This design was run with a modified .lib file in place of the original IHP SG13G2 PDK's. Gate delays, capacitances and power were changed (see the excerpt below), so these are not the results of the original IHP SG13G2. The PDK's .lef, .gds and wire RC files are unchanged.

--- src/rtl/axi_lite_periph_responder.sv ---
// rtl/axi_lite_periph_responder.sv - AXI4-Lite responder with scratch, ID and coherent cycle-counter registers
module axi_lite_periph_responder #(
    parameter logic [31:0] BASE_ADDR = 32'h6000_0000,
    parameter int          REG_COUNT = 8,
    parameter logic [31:0] ID_VALUE  = 32'hC5A5_0001
) (
    input  logic        clk,
    input  logic        rst_n,
    input  logic        s_awvalid,
    output logic        s_awready,
    input  logic [31:0] s_awaddr,
    input  logic        s_wvalid,
    output logic        s_wready,
    input  logic [31:0] s_wdata,
    input  logic [3:0]  s_wstrb,
    output logic        s_bvalid,
    input  logic        s_bready,
    output logic [1:0]  s_bresp,
    input  logic        s_arvalid,
    output logic        s_arready,
    input  logic [31:0] s_araddr,
    output logic        s_rvalid,
    input  logic        s_rready,
    output logic [31:0] s_rdata,
    output logic [1:0]  s_rresp
);

    localparam logic [1:0] RESP_OKAY   = 2'b00;
    localparam logic [1:0] RESP_SLVERR = 2'b10;
    localparam logic [1:0] RESP_DECERR = 2'b11;
    localparam logic [9:0] IDX_ID      = 10'(REG_COUNT);
    localparam logic [9:0] IDX_LO      = 10'(REG_COUNT + 1);
    localparam logic [9:0] IDX_HI      = 10'(REG_COUNT + 2);

    typedef enum logic [2:0] {K_SCR, K_ID, K_CNT_LO, K_CNT_HI, K_DEC, K_MIS} kind_e;
    typedef enum logic [1:0] {W_IDLE, W_HAVE_AW, W_HAVE_W, W_RESP} wstate_e;
    typedef enum logic {R_IDLE, R_RESP} rstate_e;

    typedef struct packed {
        kind_e      kind;
        logic [9:0] idx;
    } dec_t;

    // Window check wins over alignment so stray addresses always report DECERR
    function automatic dec_t decode(input logic [31:0] addr);
        dec_t        d;
        logic [19:0] page;
        {page, d.idx} = 30'((addr - BASE_ADDR) >> 2);
        if (page != '0)                d.kind = K_DEC;
        else if (addr[1:0] != 2'b00)   d.kind = K_MIS;
        else if (d.idx < IDX_ID)       d.kind = K_SCR;
        else if (d.idx == IDX_ID)      d.kind = K_ID;
        else if (d.idx == IDX_LO)      d.kind = K_CNT_LO;
        else if (d.idx == IDX_HI)      d.kind = K_CNT_HI;
        else                           d.kind = K_DEC;
        return d;
    endfunction

    logic [31:0] scratch [REG_COUNT];
    logic [63:0] counter;
    logic [31:0] shadow;

    wstate_e     w_state, w_next;
    logic        aw_hs, w_hs, w_commit;
    logic [31:0] aw_addr_q, w_data_q;
    logic [3:0]  w_strb_q;
    logic [31:0] c_addr, c_data;
    logic [3:0]  c_strb;
    dec_t        w_dec;
    logic [1:0]  w_resp, bresp_q;

    always_ff @(posedge clk or negedge rst_n) begin
        if (!rst_n) w_state <= W_IDLE;
        else        w_state <= w_next;
    end

    always_comb begin
        w_next    = w_state;
        s_awready = 1'b0;
        s_wready  = 1'b0;
        s_bvalid  = 1'b0;
        aw_hs     = 1'b0;
        w_hs      = 1'b0;
        w_commit  = 1'b0;
        case (w_state)
            W_IDLE: begin
                s_awready = 1'b1;
                s_wready  = 1'b1;
                aw_hs     = s_awvalid;
                w_hs      = s_wvalid;
                if (aw_hs && w_hs) begin
                    w_commit = 1'b1;
                    w_next   = W_RESP;
                end else if (aw_hs) begin
                    w_next = W_HAVE_AW;
                end else if (w_hs) begin
                    w_next = W_HAVE_W;
                end
            end
            W_HAVE_AW: begin
                s_wready = 1'b1;
                w_hs     = s_wvalid;
                if (w_hs) begin
                    w_commit = 1'b1;
                    w_next   = W_RESP;
                end
            end
            W_HAVE_W: begin
                s_awready = 1'b1;
                aw_hs     = s_awvalid;
                if (aw_hs) begin
                    w_commit = 1'b1;
                    w_next   = W_RESP;
                end
            end
            W_RESP: begin
                s_bvalid = 1'b1;
                if (s_bready) w_next = W_IDLE;
            end
            default: w_next = W_IDLE;
        endcase
    end

    // The half that arrived earlier comes from the holding registers
    always_comb begin
        c_addr = (w_state == W_HAVE_AW) ? aw_addr_q : s_awaddr;
        c_data = (w_state == W_HAVE_W)  ? w_data_q  : s_wdata;
        c_strb = (w_state == W_HAVE_W)  ? w_strb_q  : s_wstrb;
        w_dec  = decode(c_addr);
        case (w_dec.kind)
            K_SCR:   w_resp = RESP_OKAY;
            K_DEC:   w_resp = RESP_DECERR;
            default: w_resp = RESP_SLVERR;
        endcase
    end

    always_ff @(posedge clk or negedge rst_n) begin
        if (!rst_n) begin
            aw_addr_q <= '0;
            w_data_q  <= '0;
            w_strb_q  <= '0;
            bresp_q   <= RESP_OKAY;
        end else begin
            if (aw_hs) aw_addr_q <= s_awaddr;
            if (w_hs) begin
                w_data_q <= s_wdata;
                w_strb_q <= s_wstrb;
            end
            if (w_commit) bresp_q <= w_resp;
        end
    end

    always_ff @(posedge clk or negedge rst_n) begin
        if (!rst_n) begin
            for (int i = 0; i < REG_COUNT; i++) scratch[i] <= '0;
        end else if (w_commit && w_dec.kind == K_SCR) begin
            for (int i = 0; i < REG_COUNT; i++) begin
                if (w_dec.idx == 10'(i)) begin
                    for (int b = 0; b < 4; b++) begin
                        if (c_strb[b]) scratch[i][8*b +: 8] <= c_data[8*b +: 8];
                    end
                end
            end
        end
    end

    assign s_bresp = bresp_q;

    rstate_e     r_state, r_next;
    logic        ar_hs;
    dec_t        r_dec;
    logic [31:0] r_val, rdata_q;
    logic [1:0]  r_resp, rresp_q;

    always_ff @(posedge clk or negedge rst_n) begin
        if (!rst_n) r_state <= R_IDLE;
        else        r_state <= r_next;
    end

    always_comb begin
        r_next    = r_state;
        s_arready = 1'b0;
        s_rvalid  = 1'b0;
        ar_hs     = 1'b0;
        case (r_state)
            R_IDLE: begin
                s_arready = 1'b1;
                ar_hs     = s_arvalid;
                if (ar_hs) r_next = R_RESP;
            end
            R_RESP: begin
                s_rvalid = 1'b1;
                if (s_rready) r_next = R_IDLE;
            end
            default: r_next = R_IDLE;
        endcase
    end

    always_comb begin
        r_dec  = decode(s_araddr);
        r_val  = '0;
        r_resp = RESP_OKAY;
        case (r_dec.kind)
            K_SCR: begin
                for (int i = 0; i < REG_COUNT; i++) begin
                    if (r_dec.idx == 10'(i)) r_val = scratch[i];
                end
            end
            K_ID:     r_val  = ID_VALUE;
            K_CNT_LO: r_val  = counter[31:0];
            K_CNT_HI: r_val  = shadow;
            K_MIS:    r_resp = RESP_SLVERR;
            default:  r_resp = RESP_DECERR;
        endcase
    end

    // Reading CNT_LO freezes the upper half so a following CNT_HI read pairs with it
    always_ff @(posedge clk or negedge rst_n) begin
        if (!rst_n) begin
            counter <= '0;
            shadow  <= '0;
            rdata_q <= '0;
            rresp_q <= RESP_OKAY;
        end else begin
            counter <= counter + 64'd1;
            if (ar_hs) begin
                rdata_q <= r_val;
                rresp_q <= r_resp;
                if (r_dec.kind == K_CNT_LO) shadow <= counter[63:32];
            end
        end
    end

    assign s_rdata = rdata_q;
    assign s_rresp = rresp_q;

endmodule

--- config.mk ---
export PLATFORM = ihp-sg13g2
export DESIGN_NAME = axi_lite_periph_responder
export DESIGN_NICKNAME = d
export VERILOG_FILES = /design/src/rtl/axi_lite_periph_responder.sv
export SDC_FILE = /design/constraint.sdc
export NUM_CORES = 1
export LEC_CHECK = 0
export BUFFER_PORTS_ARGS = -buffer_cell sg13g2_buf_2
export CAP_MARGIN = 25
export CORE_MARGIN = 20
export CORE_UTILIZATION = 36
export DETAILED_ROUTE_END_ITERATION = 7
export LIB_FILES = /design/modified/sg13g2_stdcell_typ_1p20V_25C.lib
export SLEW_MARGIN = 20
export SYNTH_ARGS = -nofsm -noshare
export SYNTH_HDL_FRONTEND = slang
export SYNTH_SLANG_ARGS = --single-unit
export TNS_END_PERCENT = 30
--- constraint.sdc ---
create_clock -name clk -period 2.6 [get_ports clk]
set_input_delay 0.26 -clock clk [delete_from_list [all_inputs] [get_ports clk]]
set_output_delay 0.26 -clock clk [all_outputs]
set_load 0.005 [all_outputs]
--- ihp-sg13g2_excerpts/config.mk ---
# Some lines of ihp-sg13g2/config.mk
# A value set with ?= is a default, which the design's own settings replace.
export DONT_USE_CELLS += \
sg13g2_lgcp_1 \
sg13g2_sighold \
sg13g2_slgcp_1 \
sg13g2_dfrbp_2
export IO_PLACER_V ?= Metal2
export IO_PLACER_H ?= Metal3
export MIN_ROUTING_LAYER    ?= Metal2
export MAX_ROUTING_LAYER    ?= Metal5
--- ihp-sg13g2_excerpts/tech.lef ---
# Some lines of ihp-sg13g2/lef/sg13g2_tech.lef
LAYER Metal2
  TYPE ROUTING ;
  DIRECTION VERTICAL ;
  PITCH 0.48 ;
  WIDTH 0.20 ;
END Metal2
LAYER Metal3
  TYPE ROUTING ;
  DIRECTION HORIZONTAL ;
  PITCH 0.42 ;
  WIDTH 0.20 ;
END Metal3
LAYER Metal4
  TYPE ROUTING ;
  DIRECTION VERTICAL ;
  PITCH 0.48 ;
  WIDTH 0.20 ;
END Metal4
LAYER Metal5
  TYPE ROUTING ;
  DIRECTION HORIZONTAL ;
  PITCH 0.42 ;
  WIDTH 0.20 ;
END Metal5
# Some lines of ihp-sg13g2/lef/sg13g2_stdcell.lef
SITE CoreSite
  CLASS CORE ;
  SIZE 0.48 BY 3.78 ;
END CoreSite
--- ihp-sg13g2_excerpts/setRC.tcl ---
# Some lines of ihp-sg13g2/setRC.tcl
# kohm/um and pF/um, for estimates until the routed wires are extracted.
set_layer_rc -layer Metal2 -resistance 2.53519E-03 -capacitance 1.69121E-04
set_layer_rc -layer Metal3 -resistance 1.54329E-03 -capacitance 1.82832E-04
set_layer_rc -layer Metal4 -resistance 6.31424E-04 -capacitance 1.66454E-04
set_layer_rc -layer Metal5 -resistance 6.84051E-04 -capacitance 8.57431E-05
set_wire_rc -signal -resistance 2.07259E-03 -capacitance 1.73072E-04
set_wire_rc -clock -resistance 2.48603E-03 -capacitance 1.44812E-04
--- ihp-sg13g2_excerpts/modified/cells.lib ---
/* Modified .lib (not the original IHP SG13G2 values) */
/* An excerpt, not the whole library; the values are the modified ones that the flow read. Cells:
   for some kinds of gate, the type with the most total area after synthesis (run 1). It also covers
   part of the worst setup path after synthesis (run 1). Some of that path's arcs have their delay
   table, with only the index points near the path's slews and loads. Of an arc's conditions, only
   those that set its delay on the path are kept. Further tables are examples, with their first few
   index points only. Other cells, attributes and tables are omitted. */
/* /design/modified/sg13g2_stdcell_typ_1p20V_25C.lib (modified) */
library (sg13g2_stdcell_typ_1p20V_25C) {
  delay_model : table_lookup;
  capacitive_load_unit (1,pf);
  leakage_power_unit : "1pW";
  time_unit : "1ns";
  voltage_unit : "1V";
  nom_voltage : 1.2;
  power_lut_template (POWER_7x7ds1) {
    variable_1 : input_transition_time;
    variable_2 : total_output_net_capacitance;
  }
  lu_table_template (TIMING_DELAY_7x7ds1) {
    variable_1 : input_net_transition;
    variable_2 : total_output_net_capacitance;
  }
  power_lut_template (passive_POWER_7x1ds1) {
    variable_1 : input_transition_time;
  }
  cell (sg13g2_a221oi_1) {
    area : 14.5152;
    pin (Y) {
      direction : "output";
      function : "!((A1*A2)+(B1*B2)+C1)";
      timing () {
        related_pin : "A2";
        timing_sense : negative_unate;
        timing_type : combinational;
        when : "(A1 * B1 * !B2 * !C1)";
        cell_rise (TIMING_DELAY_7x7ds1) {
          index_1 ("0.0186, 0.0966");
          index_2 ("0.001, 0.0234");
          values ( \
            "0.0925244, 0.248258", \
            "0.116133, 0.272846" \
          );
        }
      }
    }
    pin (A1) {
      direction : "input";
      capacitance : 0.00308521;
    }
    pin (A2) {
      direction : "input";
      capacitance : 0.00312257;
    }
    pin (B1) {
      direction : "input";
      capacitance : 0.00304151;
    }
    pin (B2) {
      direction : "input";
      capacitance : 0.00314141;
    }
    pin (C1) {
      direction : "input";
      capacitance : 0.00297014;
    }
  }
  cell (sg13g2_a22oi_1) {
    area : 10.8486;
    cell_leakage_power : 147.197;
    pin (Y) {
      direction : "output";
      function : "!((A1*A2)+(B1*B2))";
    }
    pin (A1) {
      direction : "input";
      capacitance : 0.00322775;
    }
    pin (A2) {
      direction : "input";
      capacitance : 0.00321952;
    }
    pin (B1) {
      direction : "input";
      capacitance : 0.00315938;
    }
    pin (B2) {
      direction : "input";
      capacitance : 0.00313601;
    }
  }
  cell (sg13g2_and2_1) {
    area : 9.072;
    cell_leakage_power : 291.733;
    pin (X) {
      direction : "output";
      function : "(A*B)";
      timing () {
        related_pin : "A";
        timing_sense : positive_unate;
        timing_type : combinational;
        cell_rise (TIMING_DELAY_7x7ds1) {
          index_1 ("0.0186, 0.0966, 0.174");
          index_2 ("0.001, 0.0234, 0.039");
          values ( \
            "0.0437563, 0.0891541, 0.117998", \
            "0.0650016, 0.111042, 0.139836", \
            "0.0789433, 0.125529, 0.154472" \
          );
        }
      }
    }
    pin (A) {
      direction : "input";
      capacitance : 0.00292394;
    }
    pin (B) {
      direction : "input";
      capacitance : 0.00291654;
    }
  }
  cell (sg13g2_buf_1) {
    area : 7.2576;
    cell_leakage_power : 239.388;
    pin (X) {
      direction : "output";
      function : "A";
      internal_power () {
        related_pin : "A";
        rise_power (POWER_7x7ds1) {
          index_1 ("0.0186, 0.0966");
          index_2 ("0.001, 0.0234");
          values ( \
            "0.00902878, 0.00967658", \
            "0.00860002, 0.00913099" \
          );
        }
      }
    }
    pin (A) {
      direction : "input";
      capacitance : 0.00212759;
    }
  }
  cell (sg13g2_buf_2) {
    area : 9.072;
    pin (X) {
      direction : "output";
      function : "A";
      timing () {
        related_pin : "A";
        timing_sense : positive_unate;
        timing_type : combinational;
        cell_fall (TIMING_DELAY_7x7ds1) {
          index_1 ("0.0186, 0.0966");
          index_2 ("0.001, 0.0468, 0.078");
          values ( \
            "0.039681, 0.0796692, 0.102509", \
            "0.0632637, 0.104097, 0.126992" \
          );
        }
      }
    }
    pin (A) {
      direction : "input";
      capacitance : 0.0024621;
    }
  }
  cell (sg13g2_dfrbpq_1) {
    area : 48.9888;
    cell_leakage_power : 617.724;
    pin (Q) {
      direction : "output";
      function : "IQ";
      timing () {
        related_pin : "CLK";
        timing_sense : non_unate;
        timing_type : rising_edge;
        cell_rise (TIMING_DELAY_7x7ds1) {
          index_1 ("0.0186, 0.0966");
          index_2 ("0.001, 0.0234");
          values ( \
            "0.146933, 0.208263", \
            "0.18225, 0.24412" \
          );
        }
      }
    }
    pin (CLK) {
      direction : "input";
      capacitance : 0.00290816;
      internal_power () {
        rise_power (passive_POWER_7x1ds1) {
          index_1 ("0.0186, 0.0966");
          values ( \
            "0.0213203, 0.0205748" \
          );
        }
      }
    }
    pin (D) {
      direction : "input";
      capacitance : 0.0014906;
    }
    pin (RESET_B) {
      direction : "input";
      capacitance : 0.00534099;
    }
    ff (IQ,IQN) {
      clear : "RESET_B'";
      clocked_on : "CLK";
      next_state : "D";
    }
  }
  cell (sg13g2_inv_1) {
    area : 5.4432;
    cell_leakage_power : 80.6441;
    pin (Y) {
      direction : "output";
      function : "!(A)";
      timing () {
        related_pin : "A";
        timing_sense : negative_unate;
        timing_type : combinational;
        cell_rise (TIMING_DELAY_7x7ds1) {
          index_1 ("0.0186, 0.0966, 0.174");
          index_2 ("0.001, 0.0234, 0.039");
          values ( \
            "0.0195365, 0.0806521, 0.12173", \
            "0.0378417, 0.12101, 0.163725", \
            "0.0469863, 0.152978, 0.200675" \
          );
        }
      }
    }
    pin (A) {
      direction : "input";
      capacitance : 0.00332624;
    }
  }
  cell (sg13g2_mux2_1) {
    area : 18.144;
    cell_leakage_power : 384.289;
    pin (X) {
      direction : "output";
      function : "(!S*A0)+(S*A1)";
      timing () {
        related_pin : "S";
        timing_sense : negative_unate;
        timing_type : combinational;
        when : "(A0 * !A1)";
        cell_rise (TIMING_DELAY_7x7ds1) {
          index_1 ("0.0186, 0.0966, 0.174");
          index_2 ("0.001, 0.0234, 0.039");
          values ( \
            "0.082049, 0.131211, 0.162226", \
            "0.105693, 0.154928, 0.185953", \
            "0.120397, 0.169614, 0.200583" \
          );
        }
      }
      internal_power () {
        related_pin : "S";
        rise_power (POWER_7x7ds1) {
          index_1 ("0.0186, 0.0966");
          index_2 ("0.001, 0.0234, 0.039");
          values ( \
            "0.0118906, 0.0123892, 0.0124252", \
            "0.0117709, 0.0122442, 0.0123207" \
          );
        }
      }
    }
    pin (A0) {
      direction : "input";
      capacitance : 0.00261372;
    }
    pin (A1) {
      direction : "input";
      capacitance : 0.00271153;
    }
    pin (S) {
      direction : "input";
      capacitance : 0.00474729;
    }
  }
  cell (sg13g2_nand2_1) {
    area : 7.2576;
    cell_leakage_power : 135.68;
    pin (Y) {
      direction : "output";
      function : "!(A*B)";
    }
    pin (A) {
      direction : "input";
      capacitance : 0.00227988;
    }
    pin (B) {
      direction : "input";
      capacitance : 0.00235271;
    }
  }
  cell (sg13g2_nand3_1) {
    area : 9.072;
    pin (Y) {
      direction : "output";
      function : "!(A*B*C)";
      timing () {
        related_pin : "B";
        timing_sense : negative_unate;
        timing_type : combinational;
        cell_fall (TIMING_DELAY_7x7ds1) {
          index_1 ("0.0186, 0.0966");
          index_2 ("0.001, 0.0234, 0.039");
          values ( \
            "0.0549142, 0.194302, 0.290093", \
            "0.0816799, 0.229757, 0.326031" \
          );
        }
      }
    }
    pin (A) {
      direction : "input";
      capacitance : 0.00227502;
    }
    pin (B) {
      direction : "input";
      capacitance : 0.0023775;
    }
    pin (C) {
      direction : "input";
      capacitance : 0.00235354;
    }
  }
  cell (sg13g2_nor2_1) {
    area : 7.2576;
    cell_leakage_power : 141.799;
    pin (Y) {
      direction : "output";
      function : "!(A+B)";
    }
    pin (A) {
      direction : "input";
      capacitance : 0.00352719;
    }
    pin (B) {
      direction : "input";
      capacitance : 0.00338611;
    }
  }
  cell (sg13g2_nor4_1) {
    area : 10.8864;
    pin (Y) {
      direction : "output";
      function : "!(A+B+C+D)";
      timing () {
        related_pin : "C";
        timing_sense : negative_unate;
        timing_type : combinational;
        cell_rise (TIMING_DELAY_7x7ds1) {
          index_1 ("0.0186, 0.0966");
          index_2 ("0.001, 0.0234");
          values ( \
            "0.0732235, 0.273411", \
            "0.0911745, 0.29279" \
          );
        }
      }
    }
    pin (A) {
      direction : "input";
      capacitance : 0.00346463;
    }
    pin (B) {
      direction : "input";
      capacitance : 0.00348348;
    }
    pin (C) {
      direction : "input";
      capacitance : 0.0034479;
    }
    pin (D) {
      direction : "input";
      capacitance : 0.0032858;
    }
  }
  cell (sg13g2_o21ai_1) {
    area : 9.072;
    cell_leakage_power : 134.238;
    pin (Y) {
      direction : "output";
      function : "!((A1+A2)*B1)";
      timing () {
        related_pin : "A1";
        timing_sense : negative_unate;
        timing_type : combinational;
        cell_rise (TIMING_DELAY_7x7ds1) {
          index_1 ("0.0186, 0.0966, 0.174");
          index_2 ("0.001, 0.0234");
          values ( \
            "0.0588205, 0.196792", \
            "0.0839065, 0.225308", \
            "0.100218, 0.249713" \
          );
        }
      }
    }
    pin (A1) {
      direction : "input";
      capacitance : 0.00293325;
    }
    pin (A2) {
      direction : "input";
      capacitance : 0.00290632;
    }
    pin (B1) {
      direction : "input";
      capacitance : 0.00279238;
    }
  }
  cell (sg13g2_or4_1) {
    area : 14.5152;
    cell_leakage_power : 145.208;
    pin (X) {
      direction : "output";
      function : "(A+B+C+D)";
      timing () {
        related_pin : "A";
        timing_sense : positive_unate;
        timing_type : combinational;
        cell_fall (TIMING_DELAY_7x7ds1) {
          index_1 ("0.0186, 0.0966");
          index_2 ("0.001, 0.0234");
          values ( \
            "0.208684, 0.306087", \
            "0.238011, 0.335391" \
          );
        }
      }
    }
    pin (A) {
      direction : "input";
      capacitance : 0.00238082;
    }
    pin (B) {
      direction : "input";
      capacitance : 0.00229738;
    }
    pin (C) {
      direction : "input";
      capacitance : 0.00226724;
    }
    pin (D) {
      direction : "input";
      capacitance : 0.00219171;
    }
  }
  cell (sg13g2_xnor2_1) {
    area : 14.5152;
    cell_leakage_power : 264.883;
    pin (Y) {
      direction : "output";
      function : "!(A^B)";
      timing () {
        related_pin : "A";
        timing_sense : non_unate;
        timing_type : combinational;
        cell_rise (TIMING_DELAY_7x7ds1) {
          index_1 ("0.0186, 0.0966");
          index_2 ("0.001, 0.0234, 0.039");
          values ( \
            "0.0440608, 0.150996, 0.223841", \
            "0.0663696, 0.177052, 0.250192" \
          );
        }
      }
    }
    pin (A) {
      direction : "input";
      capacitance : 0.00528448;
    }
    pin (B) {
      direction : "input";
      capacitance : 0.00478301;
    }
  }
}
The following results are with the modified .lib, not the original.
* Cells and area after synthesis (run 1), for the excerpt's cell types
** Cells by type
- dfrbpq_1 :: count 459, area of all instances 22485.9 um^2
- mux2_1 :: count 470, area of all instances 8527.7 um^2
- buf_1 :: count 153, area of all instances 1110.4 um^2
- xnor2_1 :: count 52, area of all instances 754.8 um^2
- nand2_1 :: count 102, area of all instances 740.3 um^2
- a22oi_1 :: count 67, area of all instances 726.9 um^2
- nand3_1 :: count 78, area of all instances 707.6 um^2
- o21ai_1 :: count 61, area of all instances 553.4 um^2
- buf_2 :: count 55, area of all instances 499.0 um^2
- nor2_1 :: count 54, area of all instances 391.9 um^2
- nor4_1 :: count 27, area of all instances 293.9 um^2
- and2_1 :: count 19, area of all instances 172.4 um^2
- a221oi_1 :: count 10, area of all instances 145.2 um^2
- inv_1 :: count 23, area of all instances 125.2 um^2
- or4_1 :: count 4, area of all instances 58.1 um^2
- types not in the excerpt (20) :: count 174, area of all instances 2396.8 um^2
- total :: count 1808, area of all instances 39689.3 um^2

* Worst setup path after synthesis (run 1), arc by arc
OpenSTA, ideal clock, no wires.
** Start of the path
- Path kind :: in2reg
- Arrival at the input port :: 0.2600 ns
** Arcs
- or4_1 :: timing arc A -> X, transitions fall -> fall, input transition 0.0000 ns, fanout 1, load 0.0034 pF, cell delay 0.2123 ns, arrival at the output 0.4723 ns
- nor4_1 :: timing arc C -> Y, transitions fall -> rise, input transition 0.0486 ns, fanout 1, load 0.0025 pF, cell delay 0.0933 ns, arrival at the output 0.5655 ns
- nand4_1 :: timing arc D -> Y, transitions rise -> fall, input transition 0.0801 ns, fanout 1, load 0.0031 pF, cell delay 0.1236 ns, arrival at the output 0.6892 ns
- a221oi_1 :: timing arc A2 -> Y, transitions fall -> rise, input transition 0.0806 ns, fanout 1, load 0.0025 pF, cell delay 0.1218 ns, arrival at the output 0.8110 ns
- buf_2 :: timing arc A -> X, transitions rise -> rise, input transition 0.0796 ns, fanout 7, load 0.0173 pF, cell delay 0.0719 ns, arrival at the output 0.8829 ns
- buf_2 :: timing arc A -> X, transitions rise -> rise, input transition 0.0316 ns, fanout 10, load 0.0237 pF, cell delay 0.0631 ns, arrival at the output 0.9460 ns
- nand3_1 :: timing arc B -> Y, transitions rise -> fall, input transition 0.0386 ns, fanout 1, load 0.0024 pF, cell delay 0.0708 ns, arrival at the output 1.0168 ns
- buf_2 :: timing arc A -> X, transitions fall -> fall, input transition 0.0614 ns, fanout 8, load 0.0376 pF, cell delay 0.0850 ns, arrival at the output 1.1017 ns
- mux2_1 :: timing arc S -> X, transitions fall -> rise, input transition 0.0450 ns, fanout 1, load 0.0015 pF, cell delay 0.0911 ns, arrival at the output 1.1929 ns
** End of the path
- Arrival time :: 1.1929 ns
- Data required time :: 2.4916 ns
- Slack :: 1.2987 ns

The following results are with the modified .lib, not the original.
==> results.json, run 1 <==
{
  "final_cell_area_mm2": 0.04437,
  "cts-htree-levels": 4,
  "hp-start": "s_bready",
  "hold_buffers": 0,
  "diodes": 0,
  "grtUsageTotal": 0.07390,
  "nFillCells": 6257,
  "clock_sinks": 459,
  "failed_checks": "max-fanout violations",
  "synth-seq-area-share": 0.5665,
  "drv_fanout": 1,
  "hp-class": "input port to register",
  "max_cap_violations": 0,
  "yosys.cell_types.count": 35,
  "num_vias": 14120,
  "dp_hpwl_mm": 61.10,
  "routed_via_density": 7.017,
  "nets": 2114,
  "grt_pass1_vias": 15420,
  "routed_wirelength_mm": 79.09,
  "die-area_mm2": 0.1384,
  "ff2ff_path_depth": 8,
  "grt_pass1_wl_mm": 118.1,
  "clkPwrFrac": 0.301,
  "worstSetupPathType": "input port to register",
  "fp.dieH_um": 372.0,
  "post-route-period-util": 0.7311,
  "synthToLayoutAreaGrowth_pct": 11.79,
  "placedInstanceArea_mm2": 0.04065,
  "power.internal_mw": 28.11,
  "hold_viol_final": 0,
  "antenna_found_initial": 0,
  "timing.rr.start": "w_state[1]",
  "port_buffers": 147,
  "reg2reg_to": "scratch[177]",
  "switchingPower_mw": 3.275,
  "path_clk_slew_ns": 0.02,
  "combPwrFrac": 0.058,
  "synth_seq_cells": 459,
  "syn_avg_cell_area_um2": 21.95,
  "io_pins": 148,
  "skew_ns": 0.009188,
  "power.share.switching": 0.1043,
  "cts_resized": 0,
  "setup_viol": 0,
  "rsz0062_at_grt": "no",
  "slew_viol_final": 0,
  "status": "finished, violations left",
  "cts_setup_buffers": 0,
  "drc": 0,
  "crit_fanout": 8,
  "rows": 87,
  "die_w_um": 372.0,
  "ys_warn_count": 1,
  "drt_iter0_drc": 596,
  "gp_congestion": 0.5295,
  "timing.setup.tns_ns": 0,
  "synth_nets": 1915,
  "hold_end": "w_state[0]",
  "finalPower_mw": 31.39,
  "syn_inst": 1808,
  "slew_headroom": 0.7884,
  "ys.flop_type": "dfrbpq_1",
  "p_per_area_mw_per_mm2": 707.5,
  "num_tap_cells": 0,
  "min_path_cells": 2,
  "cp-end-kind": "register",
  "routedWlPerCell_um": 39.31,
  "worstPathRequired_ns": 2.68,
  "clkLatencyLatePin_ns": 0.19,
  "ir_drop_uv": 27070,
  "crit_arrival_ns": 1.98,
  "critical_path.startpoint_type": "input port",
  "tightestPinTransition_ns": 0.5307,
  "timing.fmax_ghz": 0.5261,
  "min_period_ns": 1.901,
  "ant_nets": 0,
  "synth_area_mm2": 0.03969,
  "clk_path_buf_depth": 3,
  "initial_utilization": 0.3639,
  "drive_above_1_share": 0.1183,
  "numCtsBuffers": 75,
  "grt_overflow": 0,
  "root_buffer": "buf_16",
  "firstDrtPassIters": 4,
  "core_area_mm2": 0.1091,
  "cts_tree": "done",
  "p_leak_nw": 9384,
  "critical_path.startpoint": "s_araddr[3]",
  "power_frac_seq": 0.641,
  "grt_max_degree": 17,
  "rrSetupSlack_ns": 0.76
}
placed cells by master (no fill, tap or decap), drive strengths merged:
cell type	Yosys	routed
a21o	3	3
a21oi	29	29
a221oi	10	10
a22oi	67	67
and2	19	19
and3	11	11
and4	9	9
buf	216	420
dfrbpq	459	459
inv	23	23
mux2	471	471
mux4	16	16
nand2	103	103
nand2b	16	16
nand3	78	78
nand3b	2	2
nand4	21	21
nor2	54	54
nor2b	22	22
nor3	15	15
nor4	30	30
o21ai	61	61
or2	4	4
or3	1	1
or4	5	5
xnor2	52	52
xor2	11	11
cells in the mapped netlist, types with 9 or more instances:
library cell	number	area share
nand3_1	78	0.018
and4_1	9	0.0033
xor2_1	11	0.0040
nand2b_1	16	0.0037
dfrbpq_1	459	0.57
a21oi_1	29	0.0066
mux2_1	470	0.21
inv_1	23	0.0032
a22oi_1	67	0.018
and2_1	19	0.0043
xnor2_1	52	0.019
a221oi_1	10	0.0037
nor2b_1	22	0.0050
and3_1	11	0.0035
nor3_1	14	0.0032
mux4_1	16	0.015
buf_1	153	0.028
nand4_1	21	0.0058
o21ai_1	61	0.014
nor4_1	27	0.0074
buf_2	55	0.013
nor2_1	54	0.0099
nand2_1	102	0.019
cell families after synthesis:
logic type,after synthesis,share of synthesized area
multiplexers,487,0.2307
buffers and inverters,239,0.04754
AND/OR/NAND/NOR,390,0.08864
AO/OA/AOI/OAI,170,0.04350
flip-flops,459,0.5665
XOR/XNOR,63,0.02304
power groups by stage:
stage	Combinational (mW)	Sequential [mW]	Clock, mW
after floorplan	1.37	20.1	0
after global placement	1.79	20.2	0
after detailed placement	1.82	20.2	0
after CTS	1.83	20.1	9.46
after global routing	1.97	20.2	9.72
final	1.83	20.1	9.45
layer usage:
| metal | wire length, um | global-route usage |
|---|---|---|
| Metal2 | 40320 | 0.1708 |
| Metal4 | 934 | 0.00009159 |
| Metal3 | 37840 | 0.1285 |
| Metal5 | 0 | 0 |
worst max-delay path: stages:
cell	delay [ns]
buf_2	0.08
nor2b_1	0.32
or2_1	0.20
nand4_1	0.23
nor3_1	0.28
nor2b_1	0.28
buf_1	0.17
mux2_1	0.14
registers in the layout (all words and copies together) (netlist names):
register	count
scratch	256
counter	64
aw_addr_q	32
s_rdata	32
shadow	32
w_data_q	32
w_strb_q	4
s_bresp	2
s_rresp	2
w_state	2
r_state	1
layout make-up:
class                           count  area (um2)  area share
Timing Repair Buffer              338        2723     0.06138
Clock buffer                       82        3720     0.08382
Inverter                           23       125.2    0.002821
Sequential cell                   459       22490      0.5067
Multi-Input combinational cell   1110       15320      0.3452
worst max path at each step:
stage | slack [ns] | to | cells after the start
detailed placement | 0.56 | shadow[22] | 8
floorplan | 1.30 | scratch[102] | 9
finish | 0.70 | shadow[1] | 8
global route | 0.61 | shadow[1] | 8
global placement | 0.63 | shadow[16] | 8
CTS | 0.79 | shadow[11] | 8
metrics by stage:
stage,setup slack (ns),hold slack (ns),utilization,cells
after global routing,0.6071,0.1330,0.4068,2012
after detailed placement,0.5561,0.2460,0.3727,1930
after floorplan,1.299,0.2304,-,1808
after global placement,0.6252,0.2481,0.3727,1930
after CTS,0.7880,0.1325,0.4068,2012
final,0.6992,0.1837,0.4068,2012
No activity file was read; power rests on OpenSTA's default activity.
==> inputs of run 2 (changes only) <==
ABC_AREA = 1   (was default)
clock period = 1.7 ns   (was 2.6 ns; I/O delays follow)
The following results are with the modified .lib, not the original.
==> run 2 against run 1 <==
Effect of this change:
- the flow finishes with violations (max-fanout violations, negative setup slack)
- first-iteration DRC count rose by 68%
- synthesized cell count grew 24%
- highest routed layer is now Metal5
- clock power is 52% higher
- hold slack worse by 0.083 ns
- critical path depth grew 16
- sequential share of layout area fell by 0.83 points
- register-to-register slack got worse by 0.96 ns
- critical endpoint is now counter[59]
- clock skew fell by 0.0030 ns
- non-clock buffer count up 243
==> results.json, run 2 <==
{
  "top_register": "scratch",
  "failed_checks": "max-fanout violations, negative setup slack",
  "clk_path_buf_depth": 3,
  "die-area_mm2": 0.1324,
  "reg_top3": "scratch x256, counter x64",
  "ir_drop_uv": 25360,
  "worstSetupPathType": "register to register",
  "timing.fmax_ghz": 0.5263,
  "hold_buffers": 0,
  "dp.cells": 2566,
  "root_buffer": "buf_16",
  "clock_sinks": 459,
  "ys_warn_count": 1,
  "p_leak_nw": 8285,
  "min_period_ns": 1.900,
  "slew_viol_final": 0,
  "nets": 2804,
  "synthTopCellsByArea": "dfrbpq_1, o21ai_1, nand2_1",
  "critical_path.startpoint_type": "register",
  "synth_nets": 2342,
  "timing.setup.tns_ns": -1.990,
  "hp-class": "input port to register",
  "cts-htree-levels": 4,
  "num_vias": 17520,
  "antenna_found_initial": 0,
  "final_cell_mix": "dfrbpq_1, nand2_1, buf_1",
  "post-route-period-util": 1.118,
  "grt_max_degree": 17,
  "grt_overflow": 0,
  "rows": 84,
  "crit_arrival_ns": 1.97,
  "port_buffers": 147,
  "routedWlPerCell_um": 30.94,
  "grtUsageTotal": 0.08052,
  "drv_fanout": 1,
  "grt_pass1_vias": 18220,
  "hold_viol_final": 0,
  "skew_ns": 0.006224,
  "holdWs_ns": 0.1008,
  "diodes": 0,
  "worstPathRequired_ns": 1.77,
  "seq_area_mm2": 0.02249,
  "synth_seq_cells": 459,
  "nFillCells": 5995,
  "final_cell_area_mm2": 0.04512,
  "slew_headroom": 0.8154,
  "initial_utilization": 0.3676,
  "crit_fanout": 3,
  "multi_input_area_mm2": 0.01277,
  "gp_congestion": 0.5507,
  "routed_wirelength_mm": 83.60,
  "tightestPinTransition_ns": 0.4628,
  "ys.flop_type": "dfrbpq_1",
  "synth-seq-area-share": 0.5955,
  "drc": 0,
  "drive_above_1_share": 0.1425,
  "wl_metal3_mm": 41.12,
  "routed_via_density": 6.485,
  "synth.top_cell.area_share": 0.5955,
  "num_tap_cells": 0,
  "cp-end-kind": "register",
  "clkLatencyLatePin_ns": 0.19,
  "rrSetupSlack_ns": -0.20,
  "core_area_mm2": 0.1027,
  "dp_hpwl_mm": 64.19,
  "numCtsBuffers": 75,
  "io_pins": 148,
  "path_clk_slew_ns": 0.02,
  "firstDrtPassIters": 5,
  "yosysMostFrequentCell": "dfrbpq_1",
  "metal2_length_mm": 39.82,
  "ant_nets": 0,
  "synthToLayoutAreaGrowth_pct": 19.49,
  "ff2ff_path_depth": 24,
  "syn_inst": 2235,
  "metal4WireLength_mm": 2.544,
  "die_w_um": 363.9,
  "status": "finished, violations left",
  "yosys-top-cells-count": "dfrbpq_1, nand2_1, o21ai_1",
  "synth_top_cell_by_area": "dfrbpq_1",
  "layoutNonFillerInstCount": 2702,
  "fp.dieH_um": 363.9,
  "cts_tree": "done",
  "max_cap_violations": 0,
  "final_util": 0.4393,
  "syn_avg_cell_area_um2": 16.90,
  "min_path_cells": 2,
  "finalPower_mw": 48.34,
  "p_per_area_mw_per_mm2": 1071,
  "grt_pass1_wl_mm": 126.2,
  "placedInstanceArea_mm2": 0.04075,
  "rsz0062_at_grt": "yes",
  "largest_reg_flops": 256,
  "yosys.cell_types.count": 34,
  "synth_area_mm2": 0.03776,
  "layout_commonest_cell": "dfrbpq_1",
  "setup_ws_ns": -0.2002,
  "setup_viol": 21,
  "drt_iter0_drc": 1001,
  "dp_slack_ns": -0.1277
}
run 2: cell types whose count changed in the layout (fill, tap and decap cells not counted), sizes merged, moves of 22 or more:
cell / delta
a21oi: +98
a22oi: +91
buf: +243
inv: +173
mux2: -460
nand2: +265
nand3: -60
nor2: +128
nor3: +22
o21ai: +233
run 2: timing repair:
action                     CTS  global route
pin swaps                    5            15
resized for setup           18            43
cloned                       0             0
setup buffers               37            41
setup endpoints to repair   21           228
run 2: kinds of logic (layout without fill, tap and decap cells):
| logic type | after synthesis | count (layout) | synth area share |
|---|---|---|---|
| XOR/XNOR | 51 | 51 | 0.01961 |
| AND/OR/NAND/NOR | 721 | 721 | 0.1543 |
| buffers and inverters | 392 | 859 | 0.07030 |
| flip-flops | 459 | 459 | 0.5955 |
| AO/OA/AOI/OAI | 601 | 601 | 0.1550 |
| multiplexers | 11 | 11 | 0.005286 |
run 2: final timing paths:
check	endpoint	start
min	r_state	s_rready
max reg2reg	counter[59]	counter[1]
min in group asynchronous	scratch[16]	rst_n
min reg2reg	counter[36]	counter[36]
max	counter[59]	counter[1]
max in group asynchronous	counter[46]	rst_n
run 2: cell type report:
| class | count | share of cell area |
|---|---|---|
| Sequential cell | 459 | 0.4984 |
| Multi-Input combinational cell | 1384 | 0.2830 |
| Timing Repair Buffer | 581 | 0.1121 |
| Clock buffer | 82 | 0.08243 |
| Inverter | 196 | 0.02400 |
run 2: worst max-delay path, cell delays in order, from the launching register on:
cell	delay [ns]
dfrbpq_2	0.17
nand2_2	0.06
nor3_2	0.07
nand4_1	0.10
buf_2	0.07
nor3_2	0.07
nand4_1	0.10
buf_4	0.08
inv_4	0.02
nand4_1	0.12
buf_2	0.08
nor2_2	0.06
nand4_1	0.09
buf_1	0.07
buf_2	0.05
nor2_2	0.06
buf_2	0.06
inv_2	0.03
nor2_2	0.04
nand3_1	0.07
buf_2	0.07
nor2b_2	0.04
and2_2	0.08
nand2_2	0.05
xnor2_1	0.07
run 2: report_power, final:
group / switching [mW] / internal, mW / total, mW
clock: 3.34 / 11.1 / 14.4
combinational: 1.78 / 1.14 / 2.92
sequential: 0.311 / 30.7 / 31.0
total: 5.43 / 42.9 / 48.3
run 2: metal layers:
metal	track usage	vias up	share of wire
Metal2	0.1778	8275	0.48
Metal1	-	8827	-
Metal5	0	-	0.0014
Metal3	0.1456	407	0.49
Metal4	0.001311	14	0.030
==> inputs of run 3 (changes only) <==
CELL_PAD_IN_SITES_DETAIL_PLACEMENT = 2   (was default)
CELL_PAD_IN_SITES_GLOBAL_PLACEMENT = 2   (was default)
PLACE_DENSITY_LB_ADDON = 0.1   (was default)
TNS_END_PERCENT = default   (was 30)
The following results are with the modified .lib, not the original.
==> run 3 against run 2 <==
Effect of this change:
- the run still ends with max-fanout violations, negative setup slack unresolved
- first-iteration DRC count is 29% lower
- core utilization is 0.51 points lower
- count of clock-buffer cells in the layout stayed put
- worst setup slack better by 0.011 ns
- critical path type unchanged
- highest routed layer is now Metal4
==> results.json, run 3 (synthesis results as in run 2) <==
{
  "status": "finished, violations left",
  "failed_checks": "max-fanout violations, negative setup slack",
  "post-route-period-util": 1.111,
  "slew_viol_final": 0,
  "clk_path_buf_depth": 3,
  "root_buffer": "buf_16",
  "port_buffers": 147,
  "wl_metal3_mm": 44.64,
  "tightestPinTransition_ns": 0.5692,
  "setup_ws_ns": -0.1891,
  "grt_overflow": 0,
  "layout_commonest_cell": "dfrbpq_1",
  "grt_pass1_vias": 19190,
  "firstDrtPassIters": 4,
  "p_per_area_mw_per_mm2": 1087,
  "grt_max_degree": 17,
  "io_pins": 148,
  "grt_pass1_wl_mm": 143.6,
  "p_leak_nw": 8196,
  "crit_arrival_ns": 1.98,
  "drv_fanout": 1,
  "timing.setup.tns_ns": -2.948,
  "dp_hpwl_mm": 73.53,
  "drive_above_1_share": 0.1492,
  "worstSetupPathType": "register to register",
  "timing.fmax_ghz": 0.5294,
  "max_cap_violations": 0,
  "slew_headroom": 0.7730,
  "grtUsageTotal": 0.09390,
  "clkLatencyLatePin_ns": 0.20,
  "final_cell_mix": "dfrbpq_1, nand2_1, o21ai_1",
  "ir_drop_uv": 24950,
  "hp-class": "input port to register",
  "cts_tree": "done",
  "antenna_found_initial": 0,
  "num_tap_cells": 0,
  "cp-end-kind": "register",
  "metal4WireLength_um": 843,
  "rsz0062_at_grt": "yes",
  "drt_iter0_drc": 706,
  "diodes": 0,
  "gp_congestion": 0.5110,
  "crit_fanout": 3,
  "numCtsBuffers": 75,
  "num_vias": 17240,
  "routed_wirelength_mm": 95.74,
  "top_register": "scratch",
  "metal2_length_mm": 50.25,
  "initial_utilization": 0.3676,
  "nets": 2750,
  "clock_sinks": 459,
  "path_clk_slew_ns": 0.02,
  "hold_buffers": 0,
  "rows": 84,
  "critical_path.startpoint_type": "register",
  "holdWs_ns": 0.08520,
  "skew_ns": 0.006412,
  "die-area_mm2": 0.1324,
  "min_period_ns": 1.889,
  "worstPathRequired_ns": 1.79,
  "synthToLayoutAreaGrowth_pct": 18.10,
  "largest_reg_flops": 256,
  "routed_via_density": 6.512,
  "ant_nets": 0,
  "final_util": 0.4342,
  "fp.dieH_um": 363.9,
  "core_area_mm2": 0.1027,
  "routedWlPerCell_um": 36.15,
  "setup_viol": 24,
  "hold_viol_final": 0,
  "cts-htree-levels": 4,
  "drc": 0,
  "reg_top3": "scratch x256, counter x64",
  "die_w_um": 363.9
}
run 3: critical path: stages (launching register included):
cell      delay (ns)
dfrbpq_2        0.17
nand2_2         0.06
nor3_2          0.07
nand4_1         0.09
buf_2           0.07
nor3_2          0.06
nand4_1         0.20
buf_4           0.09
buf_2           0.05
inv_4           0.02
nand4_1         0.08
buf_2           0.07
nor2_2          0.04
nand4_1         0.09
buf_2           0.07
nor2_2          0.07
inv_2           0.04
nor2_2          0.05
nand3_1         0.07
buf_2           0.06
nor2b_2         0.04
and2_2          0.08
nand2_2         0.05
xnor2_1         0.07
run 3: cell type report:
type	count	area (um2)
clock buffer	82	3720
fill	6536	58120
inverter	196	1087
multi-input combinational	1384	12830
sequential	459	22490
timing repair buffer	527	4474
run 3: metal layers:
| layer | part of all wire | vias up | global-route usage |
|---|---|---|---|
| Metal1 | - | 8747 | - |
| Metal2 | 0.52 | 8391 | 0.2230 |
| Metal3 | 0.47 | 106 | 0.1583 |
| Metal4 | 0.0088 | 0 | 0.0004476 |
| Metal5 | 0 | - | 0 |
run 3: worst paths after layout:
path,end,from,cells past startpoint,slack [ns]
setup / recovery,counter[59],counter[1],23,-0.19
hold / removal,r_state,s_rready,2,0.09
setup reg to reg,counter[59],counter[1],23,-0.19
hold reg to reg,counter[43],counter[43],1,0.25
max in group asynchronous,scratch[56],rst_n,5,0.97
min in group asynchronous,scratch[93],rst_n,2,0.30
run 3: per-stage QoR:
| stage | instance area [um2] | setup slack [ns] | instances | power [mW] |
|---|---|---|---|---|
| finish | 44600 | -0.1891 | 2648 | 48.47 |
| global route | 44600 | -0.3905 | 2648 | 49.39 |
| CTS | 44300 | -0.1508 | 2632 | 48.62 |
| detailed placement | 40380 | -0.2248 | 2536 | 34.10 |
| global placement | 40380 | -0.1724 | 2536 | 33.99 |
| floorplan | 37810 | -0.1369 | 2235 | 32.77 |
run 3: what timing repair did:
| action | 4_1_cts | 5_1_grt |
|---|---|---|
| gates resized for setup | 23 | 49 |
| setup buffers | 14 | 26 |
| endpoints found under the setup margin | 80 | 286 |
| pin swaps | 4 | 9 |
run 3: power by group:
part | internal [mW] | switching (mW)
clock network | 11.1 | 3.42
registers | 30.7 | 0.326
logic | 1.12 | 1.83
